The PDK used here is IHP SG13G2 with a modified .lib file: the timing, capacitance and power values were changed, while the .lef, .gds and wire RC files are unchanged. All results below are for the modified .lib, and differ from what the original PDK gives.

### src/rtl/reg_bus_pkg.sv
// Shared definitions for the two-master peripheral register bus arbiter.
package reg_bus_pkg;

    localparam int unsigned DEF_INDEX_WIDTH = 12;
    localparam int unsigned DEF_DATA_WIDTH  = 16;

    typedef enum logic [1:0] {
        StIdle,
        StIssue,
        StWait,
        StResp
    } arb_state_e;

    localparam logic M0 = 1'b0;
    localparam logic M1 = 1'b1;

endpackage

### src/rtl/rr_arbiter2.sv
// Two-requester grant logic. REG_ARB_ROUND_ROBIN_EN selects round-robin tie breaking;
// otherwise requester 0 has fixed priority and no pointer state exists.
module rr_arbiter2
    import reg_bus_pkg::*;
(
    input  logic       clk,
    input  logic       reset_n,
    input  logic       req0_i,
    input  logic       req1_i,
    input  logic       en_i,
    output logic [1:0] gnt_o
);

`ifdef REG_ARB_ROUND_ROBIN_EN
    logic last_q, last_d;

    always_comb begin
        gnt_o = 2'b00;
        if (req0_i && req1_i) begin
            gnt_o = (last_q == M1) ? 2'b01 : 2'b10;
        end else if (req0_i) begin
            gnt_o = 2'b01;
        end else if (req1_i) begin
            gnt_o = 2'b10;
        end
        last_d = last_q;
        if (en_i && (gnt_o != 2'b00)) begin
            last_d = gnt_o[1] ? M1 : M0;
        end
    end

    always_ff @(posedge clk or negedge reset_n) begin
        if (!reset_n) begin
            last_q <= M1;
        end else begin
            last_q <= last_d;
        end
    end
`else
    always_comb begin
        gnt_o = 2'b00;
        if (req0_i) begin
            gnt_o = 2'b01;
        end else if (req1_i) begin
            gnt_o = 2'b10;
        end
    end

    logic unused_ok;
    assign unused_ok = ^{clk, reset_n, en_i};
`endif

endmodule

### src/rtl/reg_bus_arbiter.sv
// Arbitrates two masters onto the strobe-based register bus, one access per four cycles.
// Tie policy set by REG_ARB_ROUND_ROBIN_EN inside rr_arbiter2.
module reg_bus_arbiter
    import reg_bus_pkg::*;
#(
    parameter int unsigned INDEX_WIDTH = DEF_INDEX_WIDTH,
    parameter int unsigned DATA_WIDTH  = DEF_DATA_WIDTH
) (
    input  logic                   clk,
    input  logic                   reset_n,
    input  logic                   m0_req,
    input  logic                   m0_write,
    input  logic [INDEX_WIDTH-1:0] m0_index,
    input  logic [DATA_WIDTH-1:0]  m0_wdata,
    output logic                   m0_ack,
    output logic [DATA_WIDTH-1:0]  m0_rdata,
    input  logic                   m1_req,
    input  logic                   m1_write,
    input  logic [INDEX_WIDTH-1:0] m1_index,
    input  logic [DATA_WIDTH-1:0]  m1_wdata,
    output logic                   m1_ack,
    output logic [DATA_WIDTH-1:0]  m1_rdata,
    output logic [INDEX_WIDTH-1:0] register_index_o,
    output logic                   register_read_o,
    output logic                   register_write_o,
    output logic [DATA_WIDTH-1:0]  register_write_value_o,
    input  logic [DATA_WIDTH-1:0]  register_read_value_i,
    output logic [1:0]             grant_o
);

    arb_state_e             state_q, state_d;
    logic [1:0]             grant_q, grant_d;
    logic                   write_q, write_d;
    logic [INDEX_WIDTH-1:0] index_q, index_d;
    logic [DATA_WIDTH-1:0]  wdata_q, wdata_d;
    logic                   rd_stb_q, rd_stb_d;
    logic                   wr_stb_q, wr_stb_d;
    logic                   ack0_q, ack0_d;
    logic                   ack1_q, ack1_d;
    logic [DATA_WIDTH-1:0]  rdata0_q, rdata0_d;
    logic [DATA_WIDTH-1:0]  rdata1_q, rdata1_d;
    logic [1:0]             arb_gnt;
    logic                   sel_write;

    rr_arbiter2 u_rr_arbiter2 (
        .clk     (clk),
        .reset_n (reset_n),
        .req0_i  (m0_req),
        .req1_i  (m1_req),
        .en_i    (state_q == StIdle),
        .gnt_o   (arb_gnt)
    );

    always_comb begin
        state_d   = state_q;
        grant_d   = grant_q;
        write_d   = write_q;
        index_d   = index_q;
        wdata_d   = wdata_q;
        rd_stb_d  = 1'b0;
        wr_stb_d  = 1'b0;
        ack0_d    = 1'b0;
        ack1_d    = 1'b0;
        rdata0_d  = rdata0_q;
        rdata1_d  = rdata1_q;
        sel_write = 1'b0;
        unique case (state_q)
            StIdle: begin
                if (arb_gnt != 2'b00) begin
                    sel_write = arb_gnt[1] ? m1_write : m0_write;
                    grant_d   = arb_gnt;
                    write_d   = sel_write;
                    index_d   = arb_gnt[1] ? m1_index : m0_index;
                    wdata_d   = arb_gnt[1] ? m1_wdata : m0_wdata;
                    rd_stb_d  = !sel_write;
                    wr_stb_d  = sel_write;
                    state_d   = StIssue;
                end
            end
            StIssue: begin
                state_d = StWait;
            end
            StWait: begin
                // Peripheral data is valid only now; capture it into the owner's rdata.
                if (grant_q[1]) begin
                    ack1_d   = 1'b1;
                    rdata1_d = write_q ? '0 : register_read_value_i;
                end else begin
                    ack0_d   = 1'b1;
                    rdata0_d = write_q ? '0 : register_read_value_i;
                end
                state_d = StResp;
            end
            StResp: begin
                grant_d = 2'b00;
                state_d = StIdle;
            end
            default: begin
                state_d = StIdle;
            end
        endcase
    end

    always_ff @(posedge clk or negedge reset_n) begin
        if (!reset_n) begin
            state_q  <= StIdle;
            grant_q  <= 2'b00;
            write_q  <= 1'b0;
            index_q  <= '0;
            wdata_q  <= '0;
            rd_stb_q <= 1'b0;
            wr_stb_q <= 1'b0;
            ack0_q   <= 1'b0;
            ack1_q   <= 1'b0;
            rdata0_q <= '0;
            rdata1_q <= '0;
        end else begin
            state_q  <= state_d;
            grant_q  <= grant_d;
            write_q  <= write_d;
            index_q  <= index_d;
            wdata_q  <= wdata_d;
            rd_stb_q <= rd_stb_d;
            wr_stb_q <= wr_stb_d;
            ack0_q   <= ack0_d;
            ack1_q   <= ack1_d;
            rdata0_q <= rdata0_d;
            rdata1_q <= rdata1_d;
        end
    end

    assign m0_ack                 = ack0_q;
    assign m1_ack                 = ack1_q;
    assign m0_rdata               = rdata0_q;
    assign m1_rdata               = rdata1_q;
    assign register_index_o       = index_q;
    assign register_read_o        = rd_stb_q;
    assign register_write_o       = wr_stb_q;
    assign register_write_value_o = wdata_q;
    assign grant_o                = grant_q;

endmodule

### config.mk
export PLATFORM = ihp-sg13g2
export DESIGN_NAME = reg_bus_arbiter
export DESIGN_NICKNAME = d
export VERILOG_FILES = /design/src/rtl/reg_bus_pkg.sv /design/src/rtl/rr_arbiter2.sv /design/src/rtl/reg_bus_arbiter.sv
export SDC_FILE = /design/constraint.sdc
export NUM_CORES = 1
export LEC_CHECK = 0
export ABC_CLOCK_PERIOD_IN_PS = 1200
export BUFFER_PORTS_ARGS = -buffer_cell sg13g2_buf_4
export CORE_AREA = 30 30 191 154
export CTS_BUF_LIST = sg13g2_buf_4 sg13g2_buf_8 sg13g2_buf_16
export CTS_CLUSTER_SIZE = 6
export DETAILED_ROUTE_END_ITERATION = 7
export DIE_AREA = 0 0 221 184
export LIB_FILES = /design/modified/sg13g2_stdcell_typ_1p20V_25C.lib
export PLACE_DENSITY = 0.64
export SYNTH_ARGS = -nofsm -noshare
export SYNTH_HDL_FRONTEND = slang
export SYNTH_SLANG_ARGS = --single-unit
### constraint.sdc
create_clock -name clk -period 1.2 [get_ports clk]
set_input_delay 0.06 -clock clk [delete_from_list [all_inputs] [get_ports clk]]
set_output_delay 0.06 -clock clk [all_outputs]
set_load 0.01 [all_outputs]
### ihp-sg13g2_excerpts/config.mk
# Some lines of ihp-sg13g2/config.mk
# The design's config.mk overrides what is set with ?=.
export DONT_USE_CELLS += \
sg13g2_lgcp_1 \
sg13g2_sighold \
sg13g2_slgcp_1 \
sg13g2_dfrbp_2
export MIN_ROUTING_LAYER    ?= Metal2
export MAX_ROUTING_LAYER    ?= Metal5
### ihp-sg13g2_excerpts/tech.lef
# Some lines of ihp-sg13g2/lef/sg13g2_tech.lef
LAYER Metal1
  TYPE ROUTING ;
  DIRECTION HORIZONTAL ;
  PITCH 0.42 ;
  WIDTH 0.16 ;
END Metal1
LAYER Metal2
  TYPE ROUTING ;
  DIRECTION VERTICAL ;
  PITCH 0.48 ;
  WIDTH 0.20 ;
END Metal2
LAYER Metal3
  TYPE ROUTING ;
  DIRECTION HORIZONTAL ;
  PITCH 0.42 ;
  WIDTH 0.20 ;
END Metal3
LAYER Metal4
  TYPE ROUTING ;
  DIRECTION VERTICAL ;
  PITCH 0.48 ;
  WIDTH 0.20 ;
END Metal4
LAYER Metal5
  TYPE ROUTING ;
  DIRECTION HORIZONTAL ;
  PITCH 0.42 ;
  WIDTH 0.20 ;
END Metal5
# Some lines of ihp-sg13g2/lef/sg13g2_stdcell.lef
SITE CoreSite
  CLASS CORE ;
  SIZE 0.48 BY 3.78 ;
END CoreSite
### ihp-sg13g2_excerpts/setRC.tcl
# Some lines of ihp-sg13g2/setRC.tcl
# kohm/um and pF/um, for estimates until the routed wires are extracted.
set_layer_rc -layer Metal2 -resistance 2.53519E-03 -capacitance 1.69121E-04
set_layer_rc -layer Metal3 -resistance 1.54329E-03 -capacitance 1.82832E-04
set_layer_rc -layer Metal4 -resistance 6.31424E-04 -capacitance 1.66454E-04
set_layer_rc -layer Metal5 -resistance 6.84051E-04 -capacitance 8.57431E-05
set_wire_rc -signal -resistance 2.07259E-03 -capacitance 1.73072E-04
set_wire_rc -clock -resistance 2.48603E-03 -capacitance 1.44812E-04
### ihp-sg13g2_excerpts/modified/cells.lib
/* modified .lib: these are not the original PDK's values */
/* Excerpt of the modified library that the flow read. Cells: for some kinds of gate, the type with
   the most total area after synthesis of the first run. It also covers part of the worst setup path
   after layout of the first run. Delay tables are given for some arcs of that path, cut to the rows
   and columns near its slews and loads. Where several tables fit an arc's edges, the slowest sets
   its delay; tables that set no delay on this path are left out. The other tables are samples, cut
   to their first index points. Everything else is left out. */
/* /design/modified/sg13g2_stdcell_typ_1p20V_25C.lib (modified) */
library (sg13g2_stdcell_typ_1p20V_25C) {
  delay_model : table_lookup;
  capacitive_load_unit (1,pf);
  leakage_power_unit : "1pW";
  time_unit : "1ns";
  voltage_unit : "1V";
  input_threshold_pct_fall : 50;
  input_threshold_pct_rise : 50;
  nom_voltage : 1.2;
  output_threshold_pct_fall : 50;
  output_threshold_pct_rise : 50;
  slew_lower_threshold_pct_fall : 20;
  slew_lower_threshold_pct_rise : 20;
  slew_upper_threshold_pct_fall : 80;
  slew_upper_threshold_pct_rise : 80;
  power_lut_template (POWER_7x7ds1) {
    variable_1 : input_transition_time;
    variable_2 : total_output_net_capacitance;
  }
  lu_table_template (TIMING_DELAY_7x7ds1) {
    variable_1 : input_net_transition;
    variable_2 : total_output_net_capacitance;
  }
  power_lut_template (passive_POWER_7x1ds1) {
    variable_1 : input_transition_time;
  }
  cell (sg13g2_a22oi_1) {
    area : 10.8486;
    cell_leakage_power : 126.367;
    pin (Y) {
      direction : "output";
      function : "!((A1*A2)+(B1*B2))";
      timing () {
        related_pin : "A1";
        timing_sense : negative_unate;
        timing_type : combinational;
        cell_rise (TIMING_DELAY_7x7ds1) {
          index_1 ("0.0186, 0.0966");
          index_2 ("0.001, 0.0234, 0.039");
          values ( \
            "0.0556976, 0.191116, 0.284013", \
            "0.0844888, 0.225422, 0.318703" \
          );
        }
      }
    }
    pin (A1) {
      direction : "input";
      capacitance : 0.00214149;
    }
    pin (A2) {
      direction : "input";
      capacitance : 0.00213603;
    }
    pin (B1) {
      direction : "input";
      capacitance : 0.00209613;
    }
    pin (B2) {
      direction : "input";
      capacitance : 0.00208062;
    }
  }
  cell (sg13g2_buf_16) {
    area : 45.36;
    cell_leakage_power : 1593.2;
    pin (X) {
      direction : "output";
      function : "A";
    }
    pin (A) {
      direction : "input";
      capacitance : 0.0136399;
    }
  }
  cell (sg13g2_buf_4) {
    area : 14.5152;
    pin (X) {
      direction : "output";
      function : "A";
      timing () {
        related_pin : "A";
        timing_sense : positive_unate;
        timing_type : combinational;
        cell_fall (TIMING_DELAY_7x7ds1) {
          index_1 ("0.0186, 0.0966");
          index_2 ("0.001, 0.0936");
          values ( \
            "0.0661913, 0.134245", \
            "0.105836, 0.174958" \
          );
        }
      }
    }
    pin (A) {
      direction : "input";
      capacitance : 0.00296172;
    }
  }
  cell (sg13g2_dfrbpq_1) {
    area : 48.9888;
    cell_leakage_power : 719.828;
    pin (Q) {
      direction : "output";
      function : "IQ";
      timing () {
        related_pin : "CLK";
        timing_sense : non_unate;
        timing_type : rising_edge;
        cell_rise (TIMING_DELAY_7x7ds1) {
          index_1 ("0.0186, 0.0966, 0.174");
          index_2 ("0.001, 0.0234");
          values ( \
            "0.276672, 0.392154", \
            "0.343173, 0.459673", \
            "0.388607, 0.504892" \
          );
        }
      }
    }
    pin (CLK) {
      direction : "input";
      capacitance : 0.00229883;
      internal_power () {
        rise_power (passive_POWER_7x1ds1) {
          index_1 ("0.0186, 0.0966");
          values ( \
            "0.00850604, 0.00820859" \
          );
        }
      }
    }
    pin (D) {
      direction : "input";
      capacitance : 0.00117828;
    }
    pin (RESET_B) {
      direction : "input";
      capacitance : 0.00422193;
    }
    ff (IQ,IQN) {
      clear : "RESET_B'";
      clocked_on : "CLK";
      next_state : "D";
    }
  }
  cell (sg13g2_inv_1) {
    area : 5.4432;
    cell_leakage_power : 90.7246;
    pin (Y) {
      direction : "output";
      function : "!(A)";
      timing () {
        related_pin : "A";
        timing_sense : negative_unate;
        timing_type : combinational;
        cell_rise (TIMING_DELAY_7x7ds1) {
          index_1 ("0.0186, 0.0966");
          index_2 ("0.001, 0.0234");
          values ( \
            "0.0252946, 0.104423", \
            "0.0489951, 0.156676" \
          );
        }
      }
    }
    pin (A) {
      direction : "input";
      capacitance : 0.00232263;
    }
  }
  cell (sg13g2_mux2_1) {
    area : 18.144;
    cell_leakage_power : 337.484;
    pin (X) {
      direction : "output";
      function : "(!S*A0)+(S*A1)";
      timing () {
        related_pin : "S";
        timing_sense : negative_unate;
        timing_type : combinational;
        when : "(A0 * !A1)";
        cell_rise (TIMING_DELAY_7x7ds1) {
          index_1 ("0.0186, 0.0966, 0.174");
          index_2 ("0.001, 0.0234, 0.039");
          values ( \
            "0.206856, 0.330799, 0.408992", \
            "0.266465, 0.390594, 0.468812", \
            "0.303536, 0.427618, 0.505695" \
          );
        }
      }
      internal_power () {
        related_pin : "S";
        rise_power (POWER_7x7ds1) {
          index_1 ("0.0186, 0.0966");
          index_2 ("0.001, 0.0234");
          values ( \
            "0.00698911, 0.00728217", \
            "0.00691878, 0.00719698" \
          );
        }
      }
    }
    pin (A0) {
      direction : "input";
      capacitance : 0.00272494;
    }
    pin (A1) {
      direction : "input";
      capacitance : 0.00282692;
    }
    pin (S) {
      direction : "input";
      capacitance : 0.0049493;
    }
  }
  cell (sg13g2_nand2b_1) {
    area : 9.072;
    cell_leakage_power : 149.197;
    pin (Y) {
      direction : "output";
      function : "!(!A_N*B)";
      timing () {
        related_pin : "B";
        timing_sense : negative_unate;
        timing_type : combinational;
        cell_fall (TIMING_DELAY_7x7ds1) {
          index_1 ("0.0966, 0.174");
          index_2 ("0.001, 0.0234");
          values ( \
            "0.0978706, 0.268746", \
            "0.120681, 0.31813" \
          );
        }
      }
    }
    pin (A_N) {
      direction : "input";
      capacitance : 0.00224218;
    }
    pin (B) {
      direction : "input";
      capacitance : 0.00302537;
    }
  }
  cell (sg13g2_nor2b_1) {
    area : 9.072;
    cell_leakage_power : 217.531;
    pin (Y) {
      direction : "output";
      function : "!(A+!B_N)";
      timing () {
        related_pin : "A";
        timing_sense : negative_unate;
        timing_type : combinational;
        cell_rise (TIMING_DELAY_7x7ds1) {
          index_1 ("0.0186, 0.0966");
          index_2 ("0.001, 0.0234");
          values ( \
            "0.0501572, 0.238685", \
            "0.0827208, 0.288771" \
          );
        }
      }
      internal_power () {
        related_pin : "B_N";
        rise_power (POWER_7x7ds1) {
          index_1 ("0.0186, 0.0966");
          index_2 ("0.001, 0.0234");
          values ( \
            "0.00344901, 0.00358123", \
            "0.00337026, 0.00353949" \
          );
        }
      }
    }
    pin (A) {
      direction : "input";
      capacitance : 0.00242649;
    }
    pin (B_N) {
      direction : "input";
      capacitance : 0.00188072;
    }
  }
  cell (sg13g2_o21ai_1) {
    area : 9.072;
    cell_leakage_power : 186.161;
    pin (Y) {
      direction : "output";
      function : "!((A1+A2)*B1)";
      timing () {
        related_pin : "A1";
        timing_sense : negative_unate;
        timing_type : combinational;
        cell_rise (TIMING_DELAY_7x7ds1) {
          index_1 ("0.0186, 0.0966, 0.174");
          index_2 ("0.001, 0.0234");
          values ( \
            "0.0761993, 0.254935", \
            "0.108697, 0.291876", \
            "0.129828, 0.323492" \
          );
        }
      }
    }
    pin (A1) {
      direction : "input";
      capacitance : 0.00330412;
    }
    pin (A2) {
      direction : "input";
      capacitance : 0.00327379;
    }
    pin (B1) {
      direction : "input";
      capacitance : 0.00314544;
    }
  }
  cell (sg13g2_or2_1) {
    area : 9.072;
    cell_leakage_power : 116.044;
    pin (X) {
      direction : "output";
      function : "(A+B)";
    }
    pin (A) {
      direction : "input";
      capacitance : 0.00170344;
    }
    pin (B) {
      direction : "input";
      capacitance : 0.00158501;
    }
  }
  cell (sg13g2_or2_2) {
    area : 10.8864;
    pin (X) {
      direction : "output";
      function : "(A+B)";
      timing () {
        related_pin : "A";
        timing_sense : positive_unate;
        timing_type : combinational;
        cell_fall (TIMING_DELAY_7x7ds1) {
          index_1 ("0.0186, 0.0966");
          index_2 ("0.001, 0.0468, 0.078");
          values ( \
            "0.155534, 0.256733, 0.305224", \
            "0.19508, 0.296953, 0.345881" \
          );
        }
      }
    }
    pin (A) {
      direction : "input";
      capacitance : 0.0016947;
    }
    pin (B) {
      direction : "input";
      capacitance : 0.0015757;
    }
  }
  cell (sg13g2_xor2_1) {
    area : 14.5152;
    cell_leakage_power : 264.288;
    pin (X) {
      direction : "output";
      function : "(A^B)";
      timing () {
        related_pin : "A";
        timing_sense : non_unate;
        timing_type : combinational;
        cell_rise (TIMING_DELAY_7x7ds1) {
          index_1 ("0.0186, 0.0966");
          index_2 ("0.001, 0.0234");
          values ( \
            "0.100422, 0.326041", \
            "0.149351, 0.382642" \
          );
        }
      }
    }
    pin (A) {
      direction : "input";
      capacitance : 0.00568782;
    }
    pin (B) {
      direction : "input";
      capacitance : 0.00508425;
    }
  }
}
Results with the modified .lib:
### Word-level counts from Yosys, hierarchy flattened

Cells that the tools add are included.

| storage, ports and cells | value |
|---|---|
| register bits | 69 |
| input port bits | 78 |
| output and inout bits | 66 |
| word-level logic and storage cells | 42 |

| cells by class | value |
|---|---|
| eq/ne operators | 4 |
| muxes and demuxes | 18 |
| bitwise gates (word level) | 1 |
| reductions and logical operators | 8 |

Operators with widths:

| kind | number |
|---|---|
| $mux W16 | 2 |
| $mux W12 | 1 |
| $mux W1 | 9 |
| $mux W2 | 4 |
| $pmux W2 S4 | 1 |
| $reduce_and A2 Y1 | 4 |
| $eq A2 B2 Y1 const B | 2 |
| $pmux W2 S2 | 1 |
| $reduce_bool A2 Y1 | 2 |
| $eq A2 B1 Y1 const B | 1 |
| $logic_not A2 Y1 | 1 |
| $ne A2 B2 Y1 const B | 1 |
| $logic_not A1 Y1 | 1 |
| $not A1 Y1 | 1 |

### Depth between registers and ports, before layout

Gate-level depths: netlist of the first run.

| logic depth | value |
|---|---|
| word-level depth | 6 |
| gate-level depth with buffers | 6 |
| depth with buffers taken out | 3 |

### By module

A second synthesis of the first run with hierarchy kept.

| second synthesis, totals | value |
|---|---|
| cells, all modules | 213 |
| area total of the unflattened synthesis | 5626.5 um2 |

By module, submodules not included:

| module | instances | cells an instance | area each (um2) | sequential area each (um2) |
|---|---|---|---|---|
| reg_bus_arbiter | 1 | 211 | 5606.5 | 3380.2 |
| rr_arbiter2 | 1 | 2 | 20.0 | 0.0 |

### Least setup slack after synthesis of the first run

Ideal clock, no wire load.

| timing | value |
|---|---|
| path type | reg-to-reg |
| start | register state_q[1] |
| end | register rdata0_q[10], in the netlist m0_rdata[10] |
| setup time | 0.232 ns |
| arrival | 1.108 ns |
| required time | 0.968 ns |
| path slack | -0.140 ns |
| cell stages (with the launch flop) | 7 |
| buffers on the path | 3 |
| clock period less this slack | 1.340 ns |
| path through | dfrbpq_1 -> buf_8 -> inv_2 -> nor3_1 -> buf_2 -> buf_8 -> mux2_1 |

| between the ends | value |
|---|---|
| longest elaborated chain between the ends | 2 |

Ends and longest elaborated chain:

| element | line | text |
|---|---|---|
| start: declaration | reg_bus_arbiter.sv:31 | `arb_state_e state_q, state_d;` |
| start signal: assignment | reg_bus_arbiter.sv:106 | `state_q <= StIdle;` |
| start signal: assignment | reg_bus_arbiter.sv:118 | `state_q <= state_d;` |
| $eq A2 B2 Y1 | reg_bus_arbiter.sv:67 | `unique case (state_q)` |
| $reduce_and A2 Y1 (no line) | n/a |  |
| end signal: assignment | reg_bus_arbiter.sv:127 | `rdata0_q <= rdata0_d;` |
| end: declaration | reg_bus_arbiter.sv:40 | `logic [DATA_WIDTH-1:0] rdata0_q, rdata0_d;` |

Every way passes these cells.
A chain may end at the register's enable or synchronous reset.

### Final worst setup path of the first run

| timing | value |
|---|---|
| start | register grant_q[1], in the netlist grant_o[1] |
| end | register rdata1_q[7], in the netlist m1_rdata[7] |

| between the ends | value |
|---|---|
| longest elaborated chain between the ends | 1 |

Ends and longest elaborated chain:

| element | line | text |
|---|---|---|
| start: declaration | reg_bus_arbiter.sv:32 | `logic [1:0] grant_q, grant_d;` |
| start signal: assignment | reg_bus_arbiter.sv:119 | `grant_q <= grant_d;` |
| $reduce_and A2 Y1 (no line) | n/a |  |
| end signal: assignment | reg_bus_arbiter.sv:128 | `rdata1_q <= rdata1_d;` |
| end: declaration | reg_bus_arbiter.sv:41 | `logic [DATA_WIDTH-1:0] rdata1_q, rdata1_d;` |

Every way passes these cells.

### The excerpt's cells in the synthesized netlist of the first run

Instances and area:

| library cell | number | area (um2) |
|---|---|---|
| dfrbpq_1 | 69 | 3380.2 |
| mux2_1 | 83 | 1506.0 |
| nor2b_1 | 18 | 163.3 |
| buf_16 | 3 | 136.1 |
| buf_4 | 2 | 29.0 |
| o21ai_1 | 3 | 27.2 |
| nand2b_1 | 2 | 18.1 |
| xor2_1 | 1 | 14.5 |
| inv_1 | 2 | 10.9 |
| a22oi_1 | 1 | 10.8 |
| or2_1 | 1 | 9.1 |
| other types (10) | 27 | 393.7 |
| all cells | 212 | 5699.0 |

### Cell delays on the worst setup path of the routed design of the first run

Extracted parasitics: loads include the wires, and delays are computed at the effective capacitance, not at the whole load.

| launch | value |
|---|---|
| path type | reg-to-reg |
| clock arrival at the launching flip-flop | 0.2786 ns |

Arc by arc:

| library cell | timing arc | edge in and out | wire delay to the input (ns) | slew at the input (ns) | fanout | load capacitance (pF) | cell delay (ns) |
|---|---|---|---|---|---|---|---|
| dfrbpq_1 | CLK -> Q | rise -> rise | 0.0000 | 0.0265 | 2 | 0.0113 | 0.3365 |
| nand2b_1 | B -> Y | rise -> fall | 0.0001 | 0.0974 | 2 | 0.0058 | 0.1351 |
| or2_2 | A -> X | fall -> fall | 0.0000 | 0.0854 | 4 | 0.0269 | 0.2467 |
| buf_4 | A -> X | fall -> fall | 0.0005 | 0.0879 | 7 | 0.0503 | 0.1373 |
| mux2_1 | S -> X | fall -> rise | 0.0007 | 0.0564 | 1 | 0.0056 | 0.2609 |

| at the end point | value |
|---|---|
| arrival | 1.3965 ns |
| required time | 1.2469 ns |
| path slack | -0.1496 ns |

Results with the modified .lib:
==> out/metrics.cfg, run 1 <==
[run_status]
outcome = finished with violations
violations = max-fanout violations, negative setup slack

[floorplanning]
io_pins = 144
design.die.area_um2 = 40700
coreArea_um2 = 19400
num_rows = 32
initial_core_util_pct = 29.4
die_y_um = 184
tapCellCount = 0
die_x_um = 221

[synth]
ys_types = 21
ys_seq_area_share_pct = 59.3
syn_area_per_cell_um2 = 26.9
syn_inst = 212
yosys_warnings = 1
syn-cell-area_um2 = 5700
synth_fp_nets = 290
ys_seq_elements = 69

[place]
gp_congestion = 0.557
place_area_um2 = 7840
dp_hpwl_um = 12200
place_ws_ns = -0.293
dp_cells = 387
io_buffers = 143

[grt]
grt_overflow = 0
globalRoutemetal3Util_pct = 8.16
antenna_found_initial = 0
gr-usage-metal2_pct = 12.0
grt_pass1_vias = 2651
use_metal4_pct = 0
busiest_layer = Metal2
grt_pass1_wl_um = 21200
track_usage_pct = 4.95
grt_max_degree = 17

[run]
cap_violations = 0

[detailed_routing]
drc_errors = 0
dr.first_iter.drc_count = 47
wl_per_cell_um = 34.9
vias_per_cell = 5.35
first_pass_iters = 4
drtAntennaViolNets = 0
route.vias.total = 2246
wl_um = 14700

[cts]
clock_sinks = 69
h-tree-depth = 4
path_clk_slew_ns = 0.03
cts_tree = built
clk_latency_ns = 0.28
root_buffer = buf_8
cts_buffers = 17
ctsLongestPathBuffers = 2

[sta]
fmax_mhz = 741
maxSlewViolCount = 0
grt_setup_unrepaired = yes
hold_ws_ns = 0.0864
drv_fanout = 1
finalSetupTns_ns = -7.71
finalCritPeriodShare_pct = 112
fin_ws_ns = -0.150
slew_headroom_pct = 91.5
hold_viol = 0
layout_min_cycle_time_ns = 1.35
worst_slew_pin_slew_ns = 0.213
setup_viol = 61
skew_ns = 0.00311

[setup_path]
crit_buf_inv = 1
regToRegStartpoint = grant_o[1]
reg2reg_to = m1_rdata[7]
cp.arrival_ns = 1.40
cp_cell_sequence = nand2b_1, or2_2, buf_4, mux2_1
cp.required_ns = 1.25
start_kind = register
ff2ff_path_depth = 4
cp_top_family = simple AND/OR/NAND/NOR gates
setup.worst_path.end_class = register
critical_path.slowest_cell = dfrbpq_1
regToRegSetupSlack_ns = -0.15
criticalPathCategory = register to register
critical_path.max_stage_delay_ns = 0.34
crit_fanout = 7

[pwr]
p_per_area_nw_per_um2 = 985
vdd_drop_max_mv = 15.8
power_mw = 9.01
power_leakage_nw = 805

[cells_and_area]
drive_gt1_share_pct = 48.8
final_common_cell = buf_4
final_area_um2 = 9150
nFillCells = 1051
antennaDiodeCount = 0
layout.cells.non_filler = 420
syn2layout_area_growth_pct = 60.5
fin_nets = 489
layout_common_cells = buf_4 (145), mux2_1 (83), dfrbpq_1 (67)
utilization_pct = 47.2

[hold_path]
worstHoldPathType = primary input to async pin

==> worst max-delay path by stage <==
stage / end / start / depth (start not counted)
2_1_floorplan: m1_rdata[10] / state_q[0] / 6
3_3_place_gp: register_write_value_o[15] / m1_req / 6
3_5_place_dp: m1_rdata[10] / state_q[0] / 4
4_1_cts: m1_rdata[7] / state_q[0] / 4
5_1_grt: m1_rdata[7] / grant_o[1] / 4
6_report: m1_rdata[7] / grant_o[1] / 4
==> where the power goes <==
group          total, mW  switching (mW)  internal, mW
clock network       2.03           0.695          1.33
logic               3.11            1.27          1.84
registers           3.87           0.354          3.51
==> synthesized netlist by cell type <==
cell | n | area, um^2
mux2_1 | 83 | 1510
nor2_1 | 3 | 21.8
nand2_1 | 1 | 7.26
o21ai_1 | 3 | 27.2
a22oi_1 | 1 | 10.8
buf_4 | 2 | 29.0
nor2b_1 | 18 | 163
mux2_2 | 8 | 160
or2_1 | 1 | 9.07
nand2b_1 | 2 | 18.1
a21oi_1 | 1 | 9.07
buf_16 | 3 | 136
buf_1 | 3 | 21.8
buf_2 | 2 | 18.1
buf_8 | 5 | 118
inv_2 | 1 | 7.26
dfrbpq_1 | 69 | 3380
nor3_1 | 2 | 18.1
xor2_1 | 1 | 14.5
nor2b_2 | 1 | 12.7
inv_1 | 2 | 10.9
==> sequential cells by signal (all words and copies together) (netlist names) <==
signal,count
m0_ack,1
m1_ack,1
m0_rdata,16
register_write_value_o,16
register_index_o,12
m1_rdata,16
write_q,1
grant_o,2
register_read_o,1
register_write_o,1
state_q,2
==> cell families (layout without fill, tap and decap cells) <==
group,count (synthesis),after routing,synth area share [%]
XOR/XNOR,1,1,0.255
buffers and inverters,18,226,5.99
AO/OA/AOI/OAI,5,5,0.827
flip-flops,69,69,59.3
AND/OR/NAND/NOR,28,28,4.39
multiplexers,91,91,29.2
==> final cells by class <==
class | count | area (um^2) | share of cell area (%)
sequential | 69 | 3380 | 37.0
timing repair buffer | 195 | 2940 | 32.1
clock inverter | 11 | 59.9 | 0.655
inverter | 3 | 21.8 | 0.238
clock buffer | 17 | 749 | 8.19
multi-input combinational | 125 | 2000 | 21.8
==> repair_timing <==
item / 4_1_cts / 5_1_grt
hold buffers: 0 / 0
setup buffers: 3 / 3
gates resized for setup: 32 / 21
pin swaps: 1 / 2
endpoints found under the setup margin: 62 / 62
==> worst reg2reg max path, delay by kind of cell (launching register included) <==
| kind | cells | stage delay, ns |
|---|---|---|
| buf+inv | 1 | 0.14 |
| simple gates | 2 | 0.39 |
| mux | 1 | 0.26 |
| flops | 1 | 0.34 |
==> routing by layer <==
metal	wire (um)	vias to the layer above	share of wire (%)
Metal1	-	1199	-
Metal2	7990	1037	54
Metal3	6650	10	45
Metal4	36	0	0.25
Metal5	0	-	0
Note: power is estimated with default switching activity, not from simulation.
==> inputs of run 2 (changes only) <==
Settings changed: CORE_AREA 30 30 191 154 to 35 35 196 159, CTS_BUF_LIST sg13g2_buf_4 sg13g2_buf_8 sg13g2_buf_16 to not set, DIE_AREA 0 0 221 184 to 0 0 231 194.
Results with the modified .lib:
==> out/metrics.cfg, run 2 (same netlist as run 1, synthesis figures left out) <==
[place]
gp_congestion = 0.555
place_ws_ns = -0.272
dp_hpwl_um = 13300
dp_cells = 393
io_buffers = 143

[setup_path]
crit_fanout = 5
cp_cell_sequence = nand2b_1, or2_2, buf_4, mux2_2
start_kind = register
critical_path.slowest_cell = dfrbpq_2
cp_top_family = simple AND/OR/NAND/NOR gates
cp.required_ns = 1.25
crit_buf_inv = 1
critical_path.max_stage_delay_ns = 0.31
criticalPathCategory = register to register
setup.worst_path.end_class = register
cp.arrival_ns = 1.38

[cts]
cts_tree = built
hold_buffers = 0
ctsLongestPathBuffers = 2
h-tree-depth = 4
root_buffer = buf_8
path_clk_slew_ns = 0.03
clock_sinks = 69
clk_latency_ns = 0.28
cts_buffers = 17

[sta]
fin_ws_ns = -0.129
hold_viol = 0
grt_setup_unrepaired = yes
skew_ns = 0.00235
setup_viol = 61
worst_slew_pin_slew_ns = 0.189
hold_ws_ns = 0.0686
drv_fanout = 1
maxSlewViolCount = 0
layout_min_cycle_time_ns = 1.33
fmax_mhz = 752
slew_headroom_pct = 92.5
finalCritPeriodShare_pct = 111

[floorplanning]
initial_core_util_pct = 29.3
die_x_um = 231
num_rows = 32
io_pins = 144
coreArea_um2 = 19500
design.die.area_um2 = 44800
tapCellCount = 0
die_y_um = 194

[pwr]
vdd_drop_max_mv = 11.6
p_comb_share_pct = 34.4
p_seq_share_pct = 42.9
power.internal_mw = 6.69
power_leakage_nw = 796
power_mw = 8.99
p_sw_share_pct = 25.5
clkPwrFrac_pct = 22.7
power_switching_mw = 2.29
p_per_area_nw_per_um2 = 979

[detailed_routing]
wl_per_cell_um = 36.6
drtAntennaViolNets = 0
vias_per_cell = 5.11
wl_metal4_um = 68
wl_um = 15500
route.vias.total = 2173
dr.first_iter.drc_count = 69
wl_metal3_um = 6720
drc_errors = 0
first_pass_iters = 4
wl_metal2_um = 8750
topRoutingLayerUsed = Metal4

[run_status]
violations = max-fanout violations, negative setup slack
outcome = finished with violations

[cells_and_area]
seq_area_um2 = 3380
fin_nets = 494
multi_input_area_um2 = 1990
antennaDiodeCount = 0
layout.cells.non_filler = 425
drive_gt1_share_pct = 48.5
nFillCells = 1106
utilization_pct = 47.2
syn2layout_area_growth_pct = 61.0
final_common_cell = buf_4
layout_common_cells = buf_4 (144), mux2_1 (83), dfrbpq_1 (67)

[grt]
grt_overflow = 0
antenna_found_initial = 0
grt_pass1_wl_um = 22000
track_usage_pct = 4.67
grt_pass1_vias = 2586
grt_max_degree = 17

[hold_path]
worstHoldPathType = primary input to async pin

[run]
cap_violations = 0

==> run 2: repair_timing <==
item	CTS	global route
resized for setup	36	7
pin swaps	2	1
setup buffers	3	1
endpoints found under the setup margin	62	62
gates cloned	0	0
==> run 2: per-layer routing <==
layer / vias to the layer above / track usage, %
Metal5: - / 0
Metal4: 0 / 0
Metal3: 6 / 7.49
Metal2: 946 / 11.7
Metal1: 1221 / -
==> run 2: stage by stage <==
stage | area, um^2 | TNS, ns
floorplan | 5780 | -2.69
global placement | 7890 | -8.93
detailed placement | 7890 | -10.03
CTS | 9090 | -5.01
global route | 9180 | -9.24
finish | 9180 | -5.26
==> run 2: final cells by class <==
class,instances,area share (%)
clock buffers,17,8.17
clock inverters,11,0.652
inverters,3,0.237
multi-input cells,125,21.7
flip-flops and latches,69,36.9
repair buffers,200,32.4
==> run 2: power by group through the flow <==
stage	clock, mW	combinational [mW]	sequential (mW)
floorplan	0	1.30	4.00
global placement	0	2.72	3.88
detailed placement	0	2.75	3.88
CTS	2.09	3.12	3.88
global route	2.19	3.40	3.95
finish	2.04	3.09	3.86
==> run 2: worst paths after layout <==
check | from | end | slack, ns | depth (start not counted)
worst max register to register | state_q[0] | m1_rdata[3] | -0.13 | 4
worst min register to register | register_write_value_o[0] | register_write_value_o[0] | 0.59 | 1
max in group asynchronous | reset_n | state_q[1] | 0.68 | 3
worst min-delay path | reset_n | m1_rdata[0] | 0.07 | 1
min in group clk | m0_req | grant_o[1] | 0.20 | 5
worst max-delay path | state_q[0] | m1_rdata[3] | -0.13 | 4
==> inputs of run 3 (changes only) <==
Settings changed: RECOVER_POWER set to 50.
Results with the modified .lib:
==> out/metrics.cfg, run 3 (same netlist as run 1, synthesis figures left out) <==
[run_status]
outcome = finished with violations
violations = max-fanout violations, negative setup slack

[cts]
h-tree-depth = 4
hold_buffers = 0
clk_latency_ns = 0.28
clock_sinks = 69
ctsLongestPathBuffers = 2
path_clk_slew_ns = 0.03
root_buffer = buf_8
cts_buffers = 17
cts_tree = built

[detailed_routing]
first_pass_iters = 4
drtAntennaViolNets = 0
wl_per_cell_um = 36.6
wl_metal4_um = 15
drc_errors = 0
topRoutingLayerUsed = Metal4
vias_per_cell = 5.12
wl_metal3_um = 6750
wl_metal2_um = 8770
wl_um = 15500
dr.first_iter.drc_count = 73
route.vias.total = 2176

[pwr]
clkPwrFrac_pct = 22.7
power_leakage_nw = 796
p_seq_share_pct = 42.9
power.internal_mw = 6.68
p_comb_share_pct = 34.4
power_mw = 8.99
p_per_area_nw_per_um2 = 982
p_sw_share_pct = 25.6
power_switching_mw = 2.30
vdd_drop_max_mv = 11.6

[floorplanning]
initial_core_util_pct = 29.3
die_y_um = 194
num_rows = 32
design.die.area_um2 = 44800
io_pins = 144
die_x_um = 231
tapCellCount = 0
coreArea_um2 = 19500

[sta]
hold_viol = 0
layout_min_cycle_time_ns = 1.33
slew_headroom_pct = 91.7
skew_ns = 0.00236
finalCritPeriodShare_pct = 111
setup_viol = 61
worst_slew_pin_slew_ns = 0.208
grt_setup_unrepaired = yes
hold_ws_ns = 0.171
drv_fanout = 1
finalSetupTns_ns = -5.23
maxSlewViolCount = 0
fmax_mhz = 752
fin_ws_ns = -0.129

[grt]
grt_pass1_vias = 2586
track_usage_pct = 4.67
antenna_found_initial = 0
grt_max_degree = 17
grt_pass1_wl_um = 22000
grt_overflow = 0

[cells_and_area]
antennaDiodeCount = 0
utilization_pct = 47.0
layout.cells.non_filler = 425
final_area_um2 = 9150
nFillCells = 1109
layout_common_cells = buf_4 (141), mux2_1 (83), dfrbpq_1 (67)
fin_nets = 494
drive_gt1_share_pct = 47.1
syn2layout_area_growth_pct = 60.6
final_common_cell = buf_4

[place]
dp_hpwl_um = 13300
place_ws_ns = -0.272
dp_cells = 393
gp_congestion = 0.555
place_area_um2 = 7890
io_buffers = 143

[setup_path]
criticalPathCategory = register to register
start_kind = register
setup.worst_path.end_class = register
cp_cell_sequence = nand2b_1, or2_2, buf_4, mux2_2
cp.required_ns = 1.25
critical_path.slowest_cell = dfrbpq_2
cp.arrival_ns = 1.38
crit_fanout = 5
critical_path.max_stage_delay_ns = 0.31

[hold_path]
worstHoldPathType = primary input to async pin

[run]
cap_violations = 0

run 3: timing repair:
item,in CTS,in global routing
gates resized for setup,36,7
endpoints found under the hold margin,0,0
pin swaps,2,1
setup buffers,3,1
endpoints found under the setup margin,62,62
run 3: metal layers:
metal / global-route usage [%] / vias to the layer above
Metal5: 0 / -
Metal4: 0 / 0
Metal1: - / 1221
Metal2: 11.7 / 949
Metal3: 7.49 / 6
run 3: layout make-up:
class	instances	area (um^2)	share of cell area (%)
clock buffer	17	749	8.19
clock inverter	11	59.9	0.654
inverter	3	21.8	0.238
multi-input combinational	125	1990	21.8
sequential	69	3380	37.0
timing repair buffer	200	2940	32.2
run 3: final timing paths:
path	depth (start not counted)	from	end	slack, ns
setup / recovery	4	state_q[0]	m1_rdata[3]	-0.13
hold / removal	1	reset_n	m1_rdata[0]	0.17
setup reg to reg	4	state_q[0]	m1_rdata[3]	-0.13
hold reg to reg	1	register_write_value_o[0]	register_write_value_o[0]	0.59
max in group asynchronous	3	reset_n	register_index_o[1]	0.54
min in group clk	5	m0_req	grant_o[1]	0.20
run 3: power groups by stage:
stage	combinational, mW	clock [mW]	sequential [mW]
finish	3.09	2.04	3.86
CTS	3.12	2.09	3.88
global placement	2.72	0	3.88
global route	3.40	2.19	3.95
detailed placement	2.75	0	3.88
floorplan	1.30	0	4.00
run 3: worst max-delay path: cells and delay by family, from the launching register on:
family	cells	cell delay, ns
and+or+nand+nor	2	0.39
muxes	1	0.26
buffers and inverters	1	0.13
DFF	1	0.31
